--- config.mk ---
export PLATFORM = ihp-sg13g2
export DESIGN_NAME = sarray_feed_ctrl
export DESIGN_NICKNAME = d
export VERILOG_FILES = /design/src/rtl/sarray_feed_ctrl_pkg.sv /design/src/rtl/sarray_feed_stage.sv /design/src/rtl/sarray_feed_ctrl.sv
export SDC_FILE = /design/constraint.sdc
export NUM_CORES = 1
export LEC_CHECK = 0
export ABC_AREA = 0
export ABC_CLOCK_PERIOD_IN_PS = 1400
export BUFFER_PORTS_ARGS = -buffer_cell sg13g2_buf_2
export CORE_AREA = 18 18 346 349
export DETAILED_ROUTE_END_ITERATION = 10
export DIE_AREA = 0 0 364 367
export PLACE_DENSITY = 0.74
export SYNTH_ARGS = -nofsm -noshare
export SYNTH_HDL_FRONTEND = slang
export SYNTH_SLANG_ARGS = --single-unit
--- constraint.sdc ---
create_clock -name clk -period 1.4 [get_ports clk]
set_input_delay 0.28 -clock clk [delete_from_list [all_inputs] [get_ports clk]]
set_output_delay 0.28 -clock clk [all_outputs]
set_load 0.03 [all_outputs]
--- src/rtl/sarray_feed_ctrl_pkg.sv ---
// Shared types and default geometry for the systolic-array feed controller.
package sarray_pkg;
  typedef enum logic [1:0] {S_IDLE, S_FEED, S_DRAIN, S_DONE} feed_state_e;

  localparam int DEF_SARRAY_H = 8;
  localparam int DEF_SARRAY_W = 8;
  localparam int DEF_CNT_W    = 8;
  localparam int DEF_PREC_W   = 2;
  localparam int DEF_LOAD_W   = 256;
  localparam int DEF_DRAIN_LEN = DEF_SARRAY_H + DEF_SARRAY_W;

  // Cycles for the last skewed beat to leave the far corner of the array.
  function automatic int drain_len(int h, int w);
    return h + w;
  endfunction
endpackage

--- src/rtl/sarray_feed_stage.sv ---
// Output register for the left/top skew-chain buses; valid clears on idle cycles,
// payload fields hold their last fired value.
module sarray_feed_stage #(
  parameter int CNT_W  = 8,
  parameter int PREC_W = 2,
  parameter int LOAD_W = 256
) (
  input  logic              clk,
  input  logic              rst_n,
  input  logic              fire,
  input  logic [CNT_W-1:0]  cnt,
  input  logic              op_type,
  input  logic [PREC_W-1:0] precision,
  input  logic              acc,
  input  logic [LOAD_W-1:0] a_data,
  input  logic [LOAD_W-1:0] b_data,
  output logic              left_valid,
  output logic [CNT_W-1:0]  left_cnt,
  output logic              left_type,
  output logic [PREC_W-1:0] left_precision,
  output logic              left_acc,
  output logic [LOAD_W-1:0] left_data,
  output logic              top_valid,
  output logic [CNT_W-1:0]  top_cnt,
  output logic [LOAD_W-1:0] top_data
);
  always_ff @(posedge clk or negedge rst_n) begin
    if (!rst_n) begin
      left_valid     <= 1'b0;
      left_cnt       <= '0;
      left_type      <= 1'b0;
      left_precision <= '0;
      left_acc       <= 1'b0;
      left_data      <= '0;
      top_valid      <= 1'b0;
      top_cnt        <= '0;
      top_data       <= '0;
    end else begin
      left_valid <= fire;
      top_valid  <= fire;
      if (fire) begin
        left_cnt       <= cnt;
        left_type      <= op_type;
        left_precision <= precision;
        left_acc       <= acc;
        left_data      <= a_data;
        top_cnt        <= cnt;
        top_data       <= b_data;
      end
    end
  end
endmodule

--- src/rtl/sarray_feed_ctrl.sv ---
// Sequences one tile-MMA: feeds K paired A/B beats into the skew chains, waits for the
// wavefront to drain, pulses done. Optional macro SARRAY_FEED_PERF_EN adds stall_cnt_o.
module sarray_feed_ctrl
  import sarray_pkg::*;
#(
  parameter int SARRAY_H = DEF_SARRAY_H,
  parameter int SARRAY_W = DEF_SARRAY_W,
  parameter int CNT_W    = DEF_CNT_W,
  parameter int PREC_W   = DEF_PREC_W,
  parameter int LOAD_W   = DEF_LOAD_W
) (
  input  logic              clk,
  input  logic              rst_n,
  input  logic              cmd_valid_i,
  output logic              cmd_ready_o,
  input  logic [CNT_W-1:0]  cmd_k_i,
  input  logic              cmd_type_i,
  input  logic [PREC_W-1:0] cmd_precision_i,
  input  logic              cmd_acc_i,
  input  logic              a_valid_i,
  output logic              a_ready_o,
  input  logic [LOAD_W-1:0] a_data_i,
  input  logic              b_valid_i,
  output logic              b_ready_o,
  input  logic [LOAD_W-1:0] b_data_i,
  output logic              left_valid_o,
  output logic [CNT_W-1:0]  left_cnt_o,
  output logic              left_type_o,
  output logic [PREC_W-1:0] left_precision_o,
  output logic              left_acc_o,
  output logic [LOAD_W-1:0] left_data_o,
  output logic              top_valid_o,
  output logic [CNT_W-1:0]  top_cnt_o,
  output logic [LOAD_W-1:0] top_data_o,
  output logic              busy_o,
  output logic              done_o
`ifdef SARRAY_FEED_PERF_EN
  , output logic [15:0]     stall_cnt_o
`endif
);
  localparam int DRAIN_CYC = drain_len(SARRAY_H, SARRAY_W);
  localparam int DRAIN_W   = $clog2(DRAIN_CYC + 1);

  feed_state_e       state, state_nxt;
  logic [CNT_W-1:0]  k_q, beat_cnt;
  logic              type_q, acc_q;
  logic [PREC_W-1:0] prec_q;
  logic [DRAIN_W-1:0] drain_cnt;
  logic              accept, fire, last_fire;

  assign accept    = cmd_valid_i & cmd_ready_o;
  // A and B are only ever consumed together so the two buffers stay beat-aligned.
  assign fire      = (state == S_FEED) & a_valid_i & b_valid_i;
  assign last_fire = fire & (beat_cnt == k_q - CNT_W'(1));

  always_ff @(posedge clk or negedge rst_n) begin
    if (!rst_n) state <= S_IDLE;
    else        state <= state_nxt;
  end

  always_comb begin
    state_nxt = state;
    case (state)
      S_IDLE:  if (cmd_valid_i) state_nxt = (cmd_k_i == '0) ? S_DONE : S_FEED;
      S_FEED:  if (last_fire) state_nxt = S_DRAIN;
      S_DRAIN: if (drain_cnt == DRAIN_W'(1)) state_nxt = S_DONE;
      S_DONE:  state_nxt = S_IDLE;
      default: state_nxt = S_IDLE;
    endcase
  end

  always_comb begin
    cmd_ready_o = (state == S_IDLE);
    a_ready_o   = fire;
    b_ready_o   = fire;
    busy_o      = (state != S_IDLE);
    done_o      = (state == S_DONE);
  end

  always_ff @(posedge clk or negedge rst_n) begin
    if (!rst_n) begin
      k_q       <= '0;
      type_q    <= 1'b0;
      prec_q    <= '0;
      acc_q     <= 1'b0;
      beat_cnt  <= '0;
      drain_cnt <= '0;
    end else begin
      if (accept) begin
        k_q      <= cmd_k_i;
        type_q   <= cmd_type_i;
        prec_q   <= cmd_precision_i;
        acc_q    <= cmd_acc_i;
        beat_cnt <= '0;
      end else if (fire) begin
        beat_cnt <= beat_cnt + CNT_W'(1);
      end
      if (last_fire)              drain_cnt <= DRAIN_W'(DRAIN_CYC);
      else if (state == S_DRAIN)  drain_cnt <= drain_cnt - DRAIN_W'(1);
    end
  end

`ifdef SARRAY_FEED_PERF_EN
  always_ff @(posedge clk or negedge rst_n) begin
    if (!rst_n)                                               stall_cnt_o <= '0;
    else if (accept)                                          stall_cnt_o <= '0;
    else if (state == S_FEED && !fire && stall_cnt_o != 16'hFFFF) stall_cnt_o <= stall_cnt_o + 16'd1;
  end
`endif

  sarray_feed_stage #(.CNT_W(CNT_W), .PREC_W(PREC_W), .LOAD_W(LOAD_W)) u_stage (
    .clk           (clk),
    .rst_n         (rst_n),
    .fire          (fire),
    .cnt           (beat_cnt),
    .op_type       (type_q),
    .precision     (prec_q),
    .acc           (acc_q),
    .a_data        (a_data_i),
    .b_data        (b_data_i),
    .left_valid    (left_valid_o),
    .left_cnt      (left_cnt_o),
    .left_type     (left_type_o),
    .left_precision(left_precision_o),
    .left_acc      (left_acc_o),
    .left_data     (left_data_o),
    .top_valid     (top_valid_o),
    .top_cnt       (top_cnt_o),
    .top_data      (top_data_o)
  );
endmodule

==> results.sh, run 1 <==
export IMPL_timing_slew_headroom_pct=84.4
export IMPL_gp_congestion=0.721
export IMPL_post_place_cells=2475
export IMPL_power_density_nw_per_um2=1000
export IMPL_timing_rr_end="u_stage.top_data[38]"
export IMPL_hold_worst_slack_ns=0.135
export IMPL_coreArea_um2=108000
export IMPL_net_total_in_the_final_layout=3099
export IMPL_worstSetupPathType="reg2reg"
export IMPL_first_global_vias=16800
export IMPL_die_w_um=364
export IMPL_areaGrowthSynthToFinish_pct=42.5
export IMPL_globalRoute_totalOverflow=0
export IMPL_postSynthAreaPerCell_um2=30.6
export IMPL_fanout_violations=1
export IMPL_placement_io_buffers=1067
export IMPL_clkSinkCount=552
export IMPL_hp_start="a_data_i[224]"
export IMPL_timing_hold_worst_class="in2reg"
export IMPL_layout_drive_gt1_share_pct=49.7
export IMPL_stdcell_count=2579
export IMPL_failing_checks="fanout limit"
export IMPL_route_detailed_wl_per_inst_um=47.3
export IMPL_worst_setup_hold_path_clk_slew_ns=0.02
export IMPL_hold_fails_final_rpt=0
export IMPL_cts_root_buffer="sg13g2_buf_16"
export IMPL_report_power_total_w=0.0549
export IMPL_track_usage_pct=11.3
export IMPL_well_tap_count=0
export IMPL_grt_first_pass_wirelength_um=162000
export IMPL_cpPeakStageDelay_ns=0.19
export IMPL_vias_per_cell=6.00
export IMPL_ys_seq_area_share_pct=70.4
export IMPL_fin_crit_ns=1.37
export IMPL_worst_hold_path_endpoint="u_stage.left_data[224]"
export IMPL_finish_utilization_pct=50.8
export IMPL_cts_tree="built"
export IMPL_synth_largest_area_cell="sg13g2_dfrbpq_1"
export IMPL_cts_hold_buf=0
export IMPL_fp_dieH_um=367
export IMPL_syn_cell_area_um2=38400
export IMPL_vias=15500
export IMPL_post_layout_worst_setup_margin_ns=0.0320
export IMPL_worst_endpoint_arrival_ns=1.58
export IMPL_slowest_stage="sg13g2_mux2_1"
export IMPL_synthDistinctLibCells=26
export IMPL_ir_drop_mv=11.2
export IMPL_setup_violations=0
export IMPL_result_of_the_run="finished, violations left"
export IMPL_ant_nets=0
export IMPL_dr_first_iter_drc_count=725
export IMPL_syn_nets=1786
export IMPL_ys_warn_count=1
export IMPL_number_of_antenna_violations_at_the_first_check_in_global_routing=0
export IMPL_clk_latency_ns=0.34
export IMPL_floorplan_die_area_um2=134000
export IMPL_rsz0062_at_grt="true"
export IMPL_count_leader_synth="sg13g2_dfrbpq_1"
export IMPL_diodes=0
export IMPL_worst_pin_slew_ns=0.391
export IMPL_element_type_at_the_critical_path_end="flop"
export IMPL_cts_htree_levels=4
export IMPL_postSynth_topFlopCell="sg13g2_dfrbpq_1"
export IMPL_largest_cells_by_area_after_synthesis="sg13g2_dfrbpq_1 70%, sg13g2_mux2_1 25%, sg13g2_buf_2 1.4%"
export IMPL_worstPathCellList="nand2b_2 > or2_1 > inv_4 > buf_16 > buf_1 > buf_16 > buf_8 > buf_1 > mux2_1"
export IMPL_reg2reg_from="state[1]"
export IMPL_worst_setup_startpoint="state[1]"
export IMPL_dr_pass1_iters=5
export IMPL_cts_buffer_depth=3
export IMPL_pin_count=1068
export IMPL_start_util_pct=35.7
export IMPL_worstPathBufferInverterCount=6
export IMPL_worst_r2r_setup_slack_ns=0.03
export IMPL_netlist_instances=1257
export IMPL_cellLeakagePower_nw=3840
export IMPL_placementRows=87
export IMPL_dpl_hpwl_um=104000
export IMPL_cp_max_fo=8
export IMPL_synth_top_area_share_pct=70.4
export IMPL_setup_clock_skew_after_layout_ns=0.0135
export IMPL_drt_drc_violations_left=0
export IMPL_yosys_register_bits=552
export IMPL_drv_slew=0
export IMPL_timing_max_cap_violations=0
export IMPL_achievable_frequency_mhz=731
export IMPL_critical_path_required_ns=1.61
export IMPL_inserted_clock_buffers=86
export IMPL_preCtsSetupSlack_ns=-0.227
export IMPL_largest_net_degree_at_the_start_of_global_routing=17
export IMPL_hold_path_depth=2
export IMPL_cpLargestDelayFamily="buffers and inverters"
export IMPL_depth_of_the_worst_register_to_register_path=9
export IMPL_final_min_period_over_clock_period_pct=97.7
export IMPL_postRouteWirelength_um=122000
export IMPL_ys_top_cells_by_count="552 x sg13g2_dfrbpq_1, 537 x sg13g2_mux2_1, 60 x sg13g2_buf_2"
export IMPL_crit_path_start_kind="flop"
## state kept, by name, indices dropped and copies added, names as in the netlist
register,count
u_stage.left_data,256
u_stage.left_precision,2
state,2
u_stage.left_acc,1
u_stage.left_type,1
prec_q,2
u_stage.top_data,256
k_q,8
u_stage.left_cnt,8
u_stage.left_valid,1
beat_cnt,8
acc_q,1
drain_cnt,5
type_q,1
## metrics by stage
| stage | area [um2] | TNS (ns) |
|---|---|---|
| after global routing | 54700 | -0.422 |
| after CTS | 54700 | 0 |
| after floorplan | 38400 | 0 |
| after global placement | 50100 | -3.88 |
| after detailed placement | 50100 | -6.82 |
| final | 54700 | 0 |
## repair_timing
item	CTS	global route
setup endpoints to repair	10	77
setup buffers	7	1
pin swaps	1	1
gates resized for setup	11	5
## routing by layer
| metal | track usage [%] | wire (um) | share of wire, % | up-vias |
|---|---|---|---|---|
| Metal5 | 0 | 0 | 0 | - |
| Metal3 | 18.7 | 55300 | 45 | 239 |
| Metal1 | - | - | - | 7556 |
| Metal4 | 0.290 | 2310 | 1.9 | 0 |
| Metal2 | 27.3 | 64500 | 53 | 7691 |
## how the worst max path moves through the flow
stage	endpoint	slack, ns	cells after the start
finish	u_stage.top_data[38]	0.03	9
global route	a_ready_o	-0.04	6
CTS	a_ready_o	0.005	6
detailed placement	u_stage.top_data[48]	-0.23	10
global placement	u_stage.left_data[121]	-0.06	8
floorplan	b_ready_o	0.02	7
## placed cells by master (no fill, tap or decap), types with 3 or more instances in the layout
master,synthesis,final
sg13g2_nand2_1,7,7
sg13g2_buf_1,13,122
sg13g2_nor2_1,18,17
sg13g2_buf_2,60,1109
sg13g2_buf_4,0,11
sg13g2_nand2b_1,3,3
sg13g2_mux2_1,537,537
sg13g2_o21ai_1,5,5
sg13g2_nor3_1,5,5
sg13g2_xnor2_1,9,9
sg13g2_buf_16,0,102
sg13g2_nand3_1,4,4
sg13g2_a21oi_1,4,4
sg13g2_inv_1,7,6
sg13g2_buf_8,3,54
sg13g2_dfrbpq_1,552,551
sg13g2_xor2_1,7,7
sg13g2_nor4_1,5,5
sg13g2_nor2b_1,4,4
## where the power goes
| part | total, W | internal [W] | switching [W] |
|---|---|---|---|
| logic | 0.0120 | 0.00511 | 0.00686 |
| registers | 0.0280 | 0.0263 | 0.00166 |
| clock network | 0.0149 | 0.0100 | 0.00487 |
## kinds of logic (layout without fill, tap and decap cells)
logic type,count (synthesis),count (layout),synth area share [%]
muxes,537,537,25.4
buffers and inverters,83,1405,1.95
DFF,552,552,70.4
AOI/OAI and AO/OA,11,11,0.288
xor gates and xnor gates,16,16,0.605
and+or+nand+nor,58,58,1.40
## area by class of cell
type | count | area [um2]
Clock buffer | 97 | 4400
Multi-Input combinational cell | 622 | 10600
Timing Repair Buffer | 1301 | 12600
Inverter | 7 | 43.5
Fill cell | 5575 | 52900
Sequential cell | 552 | 27000
No activity file was read; power rests on OpenSTA's default activity.
==> run 2: changes to the inputs <==
==> constraint.sdc (replaced) <==
create_clock -name clk -period 1.4 [get_ports clk]
set_input_delay 0.07 -clock clk [delete_from_list [all_inputs] [get_ports clk]]
set_output_delay 0.07 -clock clk [all_outputs]
set_load 0.03 [all_outputs]
==> results.sh, run 2 (synthesized netlist as in run 1, its figures left out) <==
export IMPL_most_common_layout_cells="1,117 x sg13g2_buf_2, 552 x sg13g2_dfrbpq_1, 537 x sg13g2_mux2_1"
export IMPL_gp_congestion=0.716
export IMPL_vias_per_cell=6.32
export IMPL_dpl_instance_area_um2=49700
export IMPL_depth_of_the_worst_register_to_register_path=9
export IMPL_cp_max_fo=8
export IMPL_hold_path_depth=5
export IMPL_fp_dieH_um=367
export IMPL_route_detailed_wl_per_inst_um=48.5
export IMPL_placementRows=87
export IMPL_multi_input_comb_area_um2=10600
export IMPL_final_fill_count=4691
export IMPL_failing_checks="fanout limit"
export IMPL_hp_start="b_valid_i"
export IMPL_report_power_total_w=0.0567
export IMPL_layout_drive_gt1_share_pct=41.1
export IMPL_floorplan_die_area_um2=134000
export IMPL_critical_path_required_ns=1.62
export IMPL_cpLargestDelayFamily="buffers and inverters"
export IMPL_timing_max_cap_violations=0
export IMPL_dr_first_iter_drc_count=1478
export IMPL_ant_nets=0
export IMPL_finalInstanceArea_um2=62800
export IMPL_fin_crit_ns=1.34
export IMPL_worst_setup_hold_path_clk_slew_ns=0.03
export IMPL_timing_hold_worst_class="in2reg"
export IMPL_setup_violations=0
export IMPL_well_tap_count=0
export IMPL_wl_metal3_um=61700
export IMPL_worst_r2r_setup_slack_ns=0.06
export IMPL_worst_endpoint_arrival_ns=1.56
export IMPL_hold_fails_final_rpt=0
export IMPL_worst_hold_path_endpoint="beat_cnt[5]"
export IMPL_achievable_frequency_mhz=749
export IMPL_worst_pin_slew_ns=0.402
export IMPL_worstSetupPathType="reg2reg"
export IMPL_preCtsSetupSlack_ns=-0.113
export IMPL_cts_root_buffer="sg13g2_buf_16"
export IMPL_ir_drop_mv=15.7
export IMPL_die_w_um=364
export IMPL_largest_net_degree_at_the_start_of_global_routing=17
export IMPL_worstPathCellList="nand2b_2 > or2_1 > inv_4 > buf_8 > buf_8 > buf_8 > buf_4 > buf_1 > mux2_1"
export IMPL_layout_top_registers="u_stage.left_data (256), u_stage.top_data (256)"
export IMPL_drv_slew=0
export IMPL_first_global_vias=19700
export IMPL_vias=19500
export IMPL_inserted_clock_buffers=86
export IMPL_start_util_pct=35.7
export IMPL_element_type_at_the_critical_path_end="flop"
export IMPL_number_of_antenna_violations_at_the_first_check_in_global_routing=1
export IMPL_cellLeakagePower_nw=3580
export IMPL_drt_metal2_wl_um=78800
export IMPL_clk_latency_ns=0.34
export IMPL_placement_io_buffers=1067
export IMPL_dr_pass1_iters=5
export IMPL_post_layout_worst_setup_margin_ns=0.0647
export IMPL_final_min_period_over_clock_period_pct=95.4
export IMPL_cts_htree_levels=4
export IMPL_postRouteWirelength_um=150000
export IMPL_critical_path_most_common_cell="sg13g2_buf_8"
export IMPL_hold_worst_slack_ns=0.107
export IMPL_power_density_nw_per_um2=904
export IMPL_crit_path_start_kind="flop"
export IMPL_coreArea_um2=108000
export IMPL_cts_tree="built"
export IMPL_cts_buffer_depth=3
export IMPL_result_of_the_run="finished, violations left"
export IMPL_dpl_hpwl_um=104000
export IMPL_slowest_stage="sg13g2_mux2_1"
export IMPL_areaGrowthSynthToFinish_pct=63.4
export IMPL_setup_clock_skew_after_layout_ns=0.0159
export IMPL_fanout_violations=1
export IMPL_layout_commonest_cell="sg13g2_buf_2"
export IMPL_wl_metal4_um=9110
export IMPL_sequential_cell_area_um2=27000
export IMPL_globalRoute_totalOverflow=0
export IMPL_timing_rr_end="u_stage.left_data[12]"
export IMPL_drt_drc_violations_left=0
export IMPL_pin_count=1068
export IMPL_track_usage_pct=13.6
export IMPL_grt_first_pass_wirelength_um=197000
export IMPL_reg2reg_from="state[1]"
export IMPL_cpPeakStageDelay_ns=0.21
export IMPL_net_total_in_the_final_layout=3604
export IMPL_timing_slew_headroom_pct=84.0
export IMPL_clkSinkCount=552
export IMPL_worstPathBufferInverterCount=6
[run 2: changes by cell type in the layout (fill, tap and decap cells not counted), moves of 2 or more]
cell                  before   now
sg13g2_buf_1             122   113
sg13g2_buf_16            102   100
sg13g2_buf_2            1109  1117
sg13g2_buf_4              11    17
sg13g2_buf_8              54    31
sg13g2_dlygate4sd3_1       0   525
[run 2: worst reg2reg max path, stage by stage, from the launching register on]
cell and delay, ns:
sg13g2_dfrbpq_1 0.17, sg13g2_nand2b_2 0.11, sg13g2_or2_1 0.14, sg13g2_inv_4 0.07, sg13g2_buf_8 0.10, sg13g2_buf_8 0.10, sg13g2_buf_8 0.09, sg13g2_buf_4 0.09
sg13g2_buf_1 0.15, sg13g2_mux2_1 0.21
[run 2: worst max path at each step]
stage,from,slack [ns],cells past startpoint,endpoint
after detailed placement,state[1],-0.11,9,u_stage.left_data[42]
after global routing,state[1],-0.00005,8,u_stage.top_data[128]
after floorplan,state[0],0.21,5,beat_cnt[0]
final,state[1],0.06,9,u_stage.left_data[12]
after CTS,state[1],0.03,7,a_ready_o
after global placement,state[1],0.08,7,u_stage.top_data[168]
[run 2: metal layers]
layer / share of wire (%) / GRT usage, % / up-vias
Metal2: 53 / 35.0 / 9995
Metal1: - / - / 8550
Metal3: 41 / 20.3 / 933
Metal5: 0.067 / 0.00510 / -
Metal4: 6.1 / 0.975 / 8
[run 2: stage by stage]
stage,TNS [ns],utilization (%),std cells
after CTS,0,58.0,3069
final,0,58.3,3085
after floorplan,0,-,1257
after global placement,0,46.1,2455
after global routing,-0.0000532,58.3,3085
after detailed placement,-1.63,46.2,2460
[run 2: report_power, final]
part	switching (W)	total [W]	internal (W)
clock	0.00522	0.0153	0.0101
sequential	0.00191	0.0282	0.0263
combinational	0.00747	0.0133	0.00579
total	0.0146	0.0567	0.0421
[run 2: layout make-up]
cell class              instances  share of cell area [%]
diodes                          1                 0.00867
clock buffers                  97                    7.01
inverters                       7                  0.0694
multi-input cells             622                    16.9
flip-flops and latches        552                    43.1
repair buffers               1806                    32.9
[run 2: repair_timing]
item | 4_1_cts | 5_1_grt
hold buffers | 512 | 13
gates resized for setup | 4 | 5
pin swaps | 1 | 1
setup buffers | 1 | 2
setup endpoints to repair | 13 | 30
endpoints found under the hold margin | 525 | 13
==> run 3: changes to the inputs <==
--- a/config.mk
+++ b/config.mk
@@ -6,11 +6,10 @@
 export NUM_CORES = 1
 export LEC_CHECK = 0
 export ABC_AREA = 0
-export ABC_CLOCK_PERIOD_IN_PS = 1400
 export BUFFER_PORTS_ARGS = -buffer_cell sg13g2_buf_2
-export CORE_AREA = 18 18 346 349
+export CORE_AREA = 20 20 348 351
 export DETAILED_ROUTE_END_ITERATION = 10
-export DIE_AREA = 0 0 364 367
+export DIE_AREA = 0 0 368 371
 export PLACE_DENSITY = 0.74
 export SYNTH_ARGS = -nofsm -noshare
 export SYNTH_HDL_FRONTEND = slang
==> results.sh, run 3 (synthesized netlist as in run 1, its figures left out) <==
export IMPL_gp_congestion=0.731
export IMPL_postRouteWirelength_um=151000
export IMPL_number_of_antenna_violations_at_the_first_check_in_global_routing=6
export IMPL_drv_slew=0
export IMPL_floorplan_die_area_um2=137000
export IMPL_cts_root_buffer="sg13g2_buf_16"
export IMPL_fin_crit_ns=1.30
export IMPL_globalRoute_totalOverflow=0
export IMPL_reg2reg_from="state[1]"
export IMPL_final_fill_count=4570
export IMPL_ir_drop_mv=16.1
export IMPL_fanout_violations=1
export IMPL_start_util_pct=36.0
export IMPL_placement_io_buffers=1067
export IMPL_hold_path_depth=5
export IMPL_worst_r2r_setup_slack_ns=0.1
export IMPL_dr_first_iter_drc_count=1481
export IMPL_inserted_clock_buffers=86
export IMPL_pin_count=1068
export IMPL_ant_nets=0
export IMPL_timing_hold_worst_class="in2reg"
export IMPL_worst_endpoint_arrival_ns=1.51
export IMPL_dr_pass1_iters=5
export IMPL_largest_net_degree_at_the_start_of_global_routing=17
export IMPL_rsz0062_at_grt="false"
export IMPL_hp_start="a_valid_i"
export IMPL_placementRows=86
export IMPL_hold_fails_final_rpt=0
export IMPL_areaGrowthSynthToFinish_pct=65.1
export IMPL_layout_top_registers="u_stage.left_data (256), u_stage.top_data (256)"
export IMPL_worst_pin_slew_ns=0.299
export IMPL_die_w_um=368
export IMPL_layout_commonest_cell="sg13g2_buf_2"
export IMPL_power_density_nw_per_um2=897
export IMPL_diodes=0
export IMPL_worst_setup_hold_path_clk_slew_ns=0.02
export IMPL_setup_violations=0
export IMPL_cts_htree_levels=4
export IMPL_drt_drc_violations_left=0
export IMPL_cp_max_fo=8
export IMPL_fin_setup_tns_ns=0
export IMPL_timing_max_cap_violations=0
export IMPL_track_usage_pct=13.8
export IMPL_route_detailed_wl_per_inst_um=48.7
export IMPL_setup_clock_skew_after_layout_ns=0.00868
export IMPL_preCtsSetupSlack_ns=-0.214
export IMPL_cts_tree="built"
export IMPL_grt_first_pass_wirelength_um=203000
export IMPL_clkSinkCount=552
export IMPL_vias=19400
export IMPL_worst_hold_path_endpoint="beat_cnt[5]"
export IMPL_final_min_period_over_clock_period_pct=93.2
export IMPL_timing_rr_end="u_stage.left_data[233]"
export IMPL_vias_per_cell=6.26
export IMPL_element_type_at_the_critical_path_end="flop"
export IMPL_failing_checks="fanout limit"
export IMPL_result_of_the_run="finished, violations left"
export IMPL_first_global_vias=20000
export IMPL_depth_of_the_worst_register_to_register_path=9
export IMPL_dpl_hpwl_um=106000
export IMPL_achievable_frequency_mhz=766
export IMPL_timing_slew_headroom_pct=88.1
export IMPL_fp_dieH_um=371
export IMPL_worstSetupPathType="reg2reg"
export IMPL_critical_path_required_ns=1.60
export IMPL_cts_buffer_depth=3
export IMPL_report_power_total_w=0.0569
export IMPL_layout_drive_gt1_share_pct=41.2
export IMPL_most_common_layout_cells="1,097 x sg13g2_buf_2, 552 x sg13g2_dfrbpq_1, 537 x sg13g2_mux2_1"
export IMPL_net_total_in_the_final_layout=3623
export IMPL_clk_latency_ns=0.34
export IMPL_post_layout_worst_setup_margin_ns=0.0953
export IMPL_cellLeakagePower_nw=3490
export IMPL_coreArea_um2=107000
export IMPL_well_tap_count=0
export IMPL_crit_path_start_kind="flop"
run 3: cell types whose count changed in the layout (fill, tap and decap cells not counted), sizes merged:
cell	previous run	this run
antennanp	1	0
buf	1378	1397
run 3: layout make-up:
cell class                      count  area, um2  share of cell area (%)
Clock buffer                       97       4400                    6.94
Inverter                            7       39.9                  0.0629
Timing Repair Buffer             1825      21300                    33.6
Sequential cell                   552      27000                    42.6
Multi-Input combinational cell    622      10600                    16.8
run 3: routing by layer:
| metal | share of wire, % | wire, um | global-route usage (%) |
|---|---|---|---|
| Metal2 | 53 | 79400 | 35.0 |
| Metal3 | 42 | 63500 | 20.8 |
| Metal4 | 5.2 | 7830 | 0.920 |
| Metal5 | 0.29 | 439 | 0.0719 |
run 3: what timing repair did:
item | CTS | global route
hold buffers | 516 | 9
pin swaps | 1 | 1
setup buffers | 0 | 4
gates resized for setup | 9 | 10
endpoints found under the setup margin | 96 | 99
endpoints found under the hold margin | 525 | 9
run 3: worst max path at each step:
stage                   from                     end
global placement    state[1]  u_stage.left_data[167]
finish              state[1]  u_stage.left_data[233]
detailed placement  state[1]   u_stage.left_data[62]
CTS                 state[1]    u_stage.left_data[5]
global route        state[1]               a_ready_o
floorplan           state[0]             beat_cnt[0]
run 3: through the flow:
| stage | util (%) | area [um2] | hold slack, ns | instances |
|---|---|---|---|---|
| floorplan | - | 38400 | 0.167 | 1257 |
| global placement | 47.2 | 50300 | 0.258 | 2474 |
| detailed placement | 47.2 | 50300 | 0.259 | 2477 |
| CTS | 59.3 | 63200 | -0.0905 | 3090 |
| global route | 59.5 | 63400 | 0.0460 | 3103 |
| finish | 59.5 | 63400 | 0.0922 | 3103 |
run 3: critical path, stage by stage (launching register included):
cell,delay (ns)
sg13g2_dfrbpq_1,0.17
sg13g2_nand2b_2,0.11
sg13g2_or2_1,0.13
sg13g2_inv_2,0.08
sg13g2_buf_16,0.10
sg13g2_buf_8,0.09
sg13g2_buf_16,0.08
sg13g2_buf_4,0.12
sg13g2_buf_8,0.11
sg13g2_mux2_1,0.19
run 3: report_power, final:
| part | internal (W) | switching (W) |
|---|---|---|
| Clock | 0.0101 | 0.00509 |
| Sequential | 0.0263 | 0.00192 |
| Combinational | 0.00597 | 0.00756 |
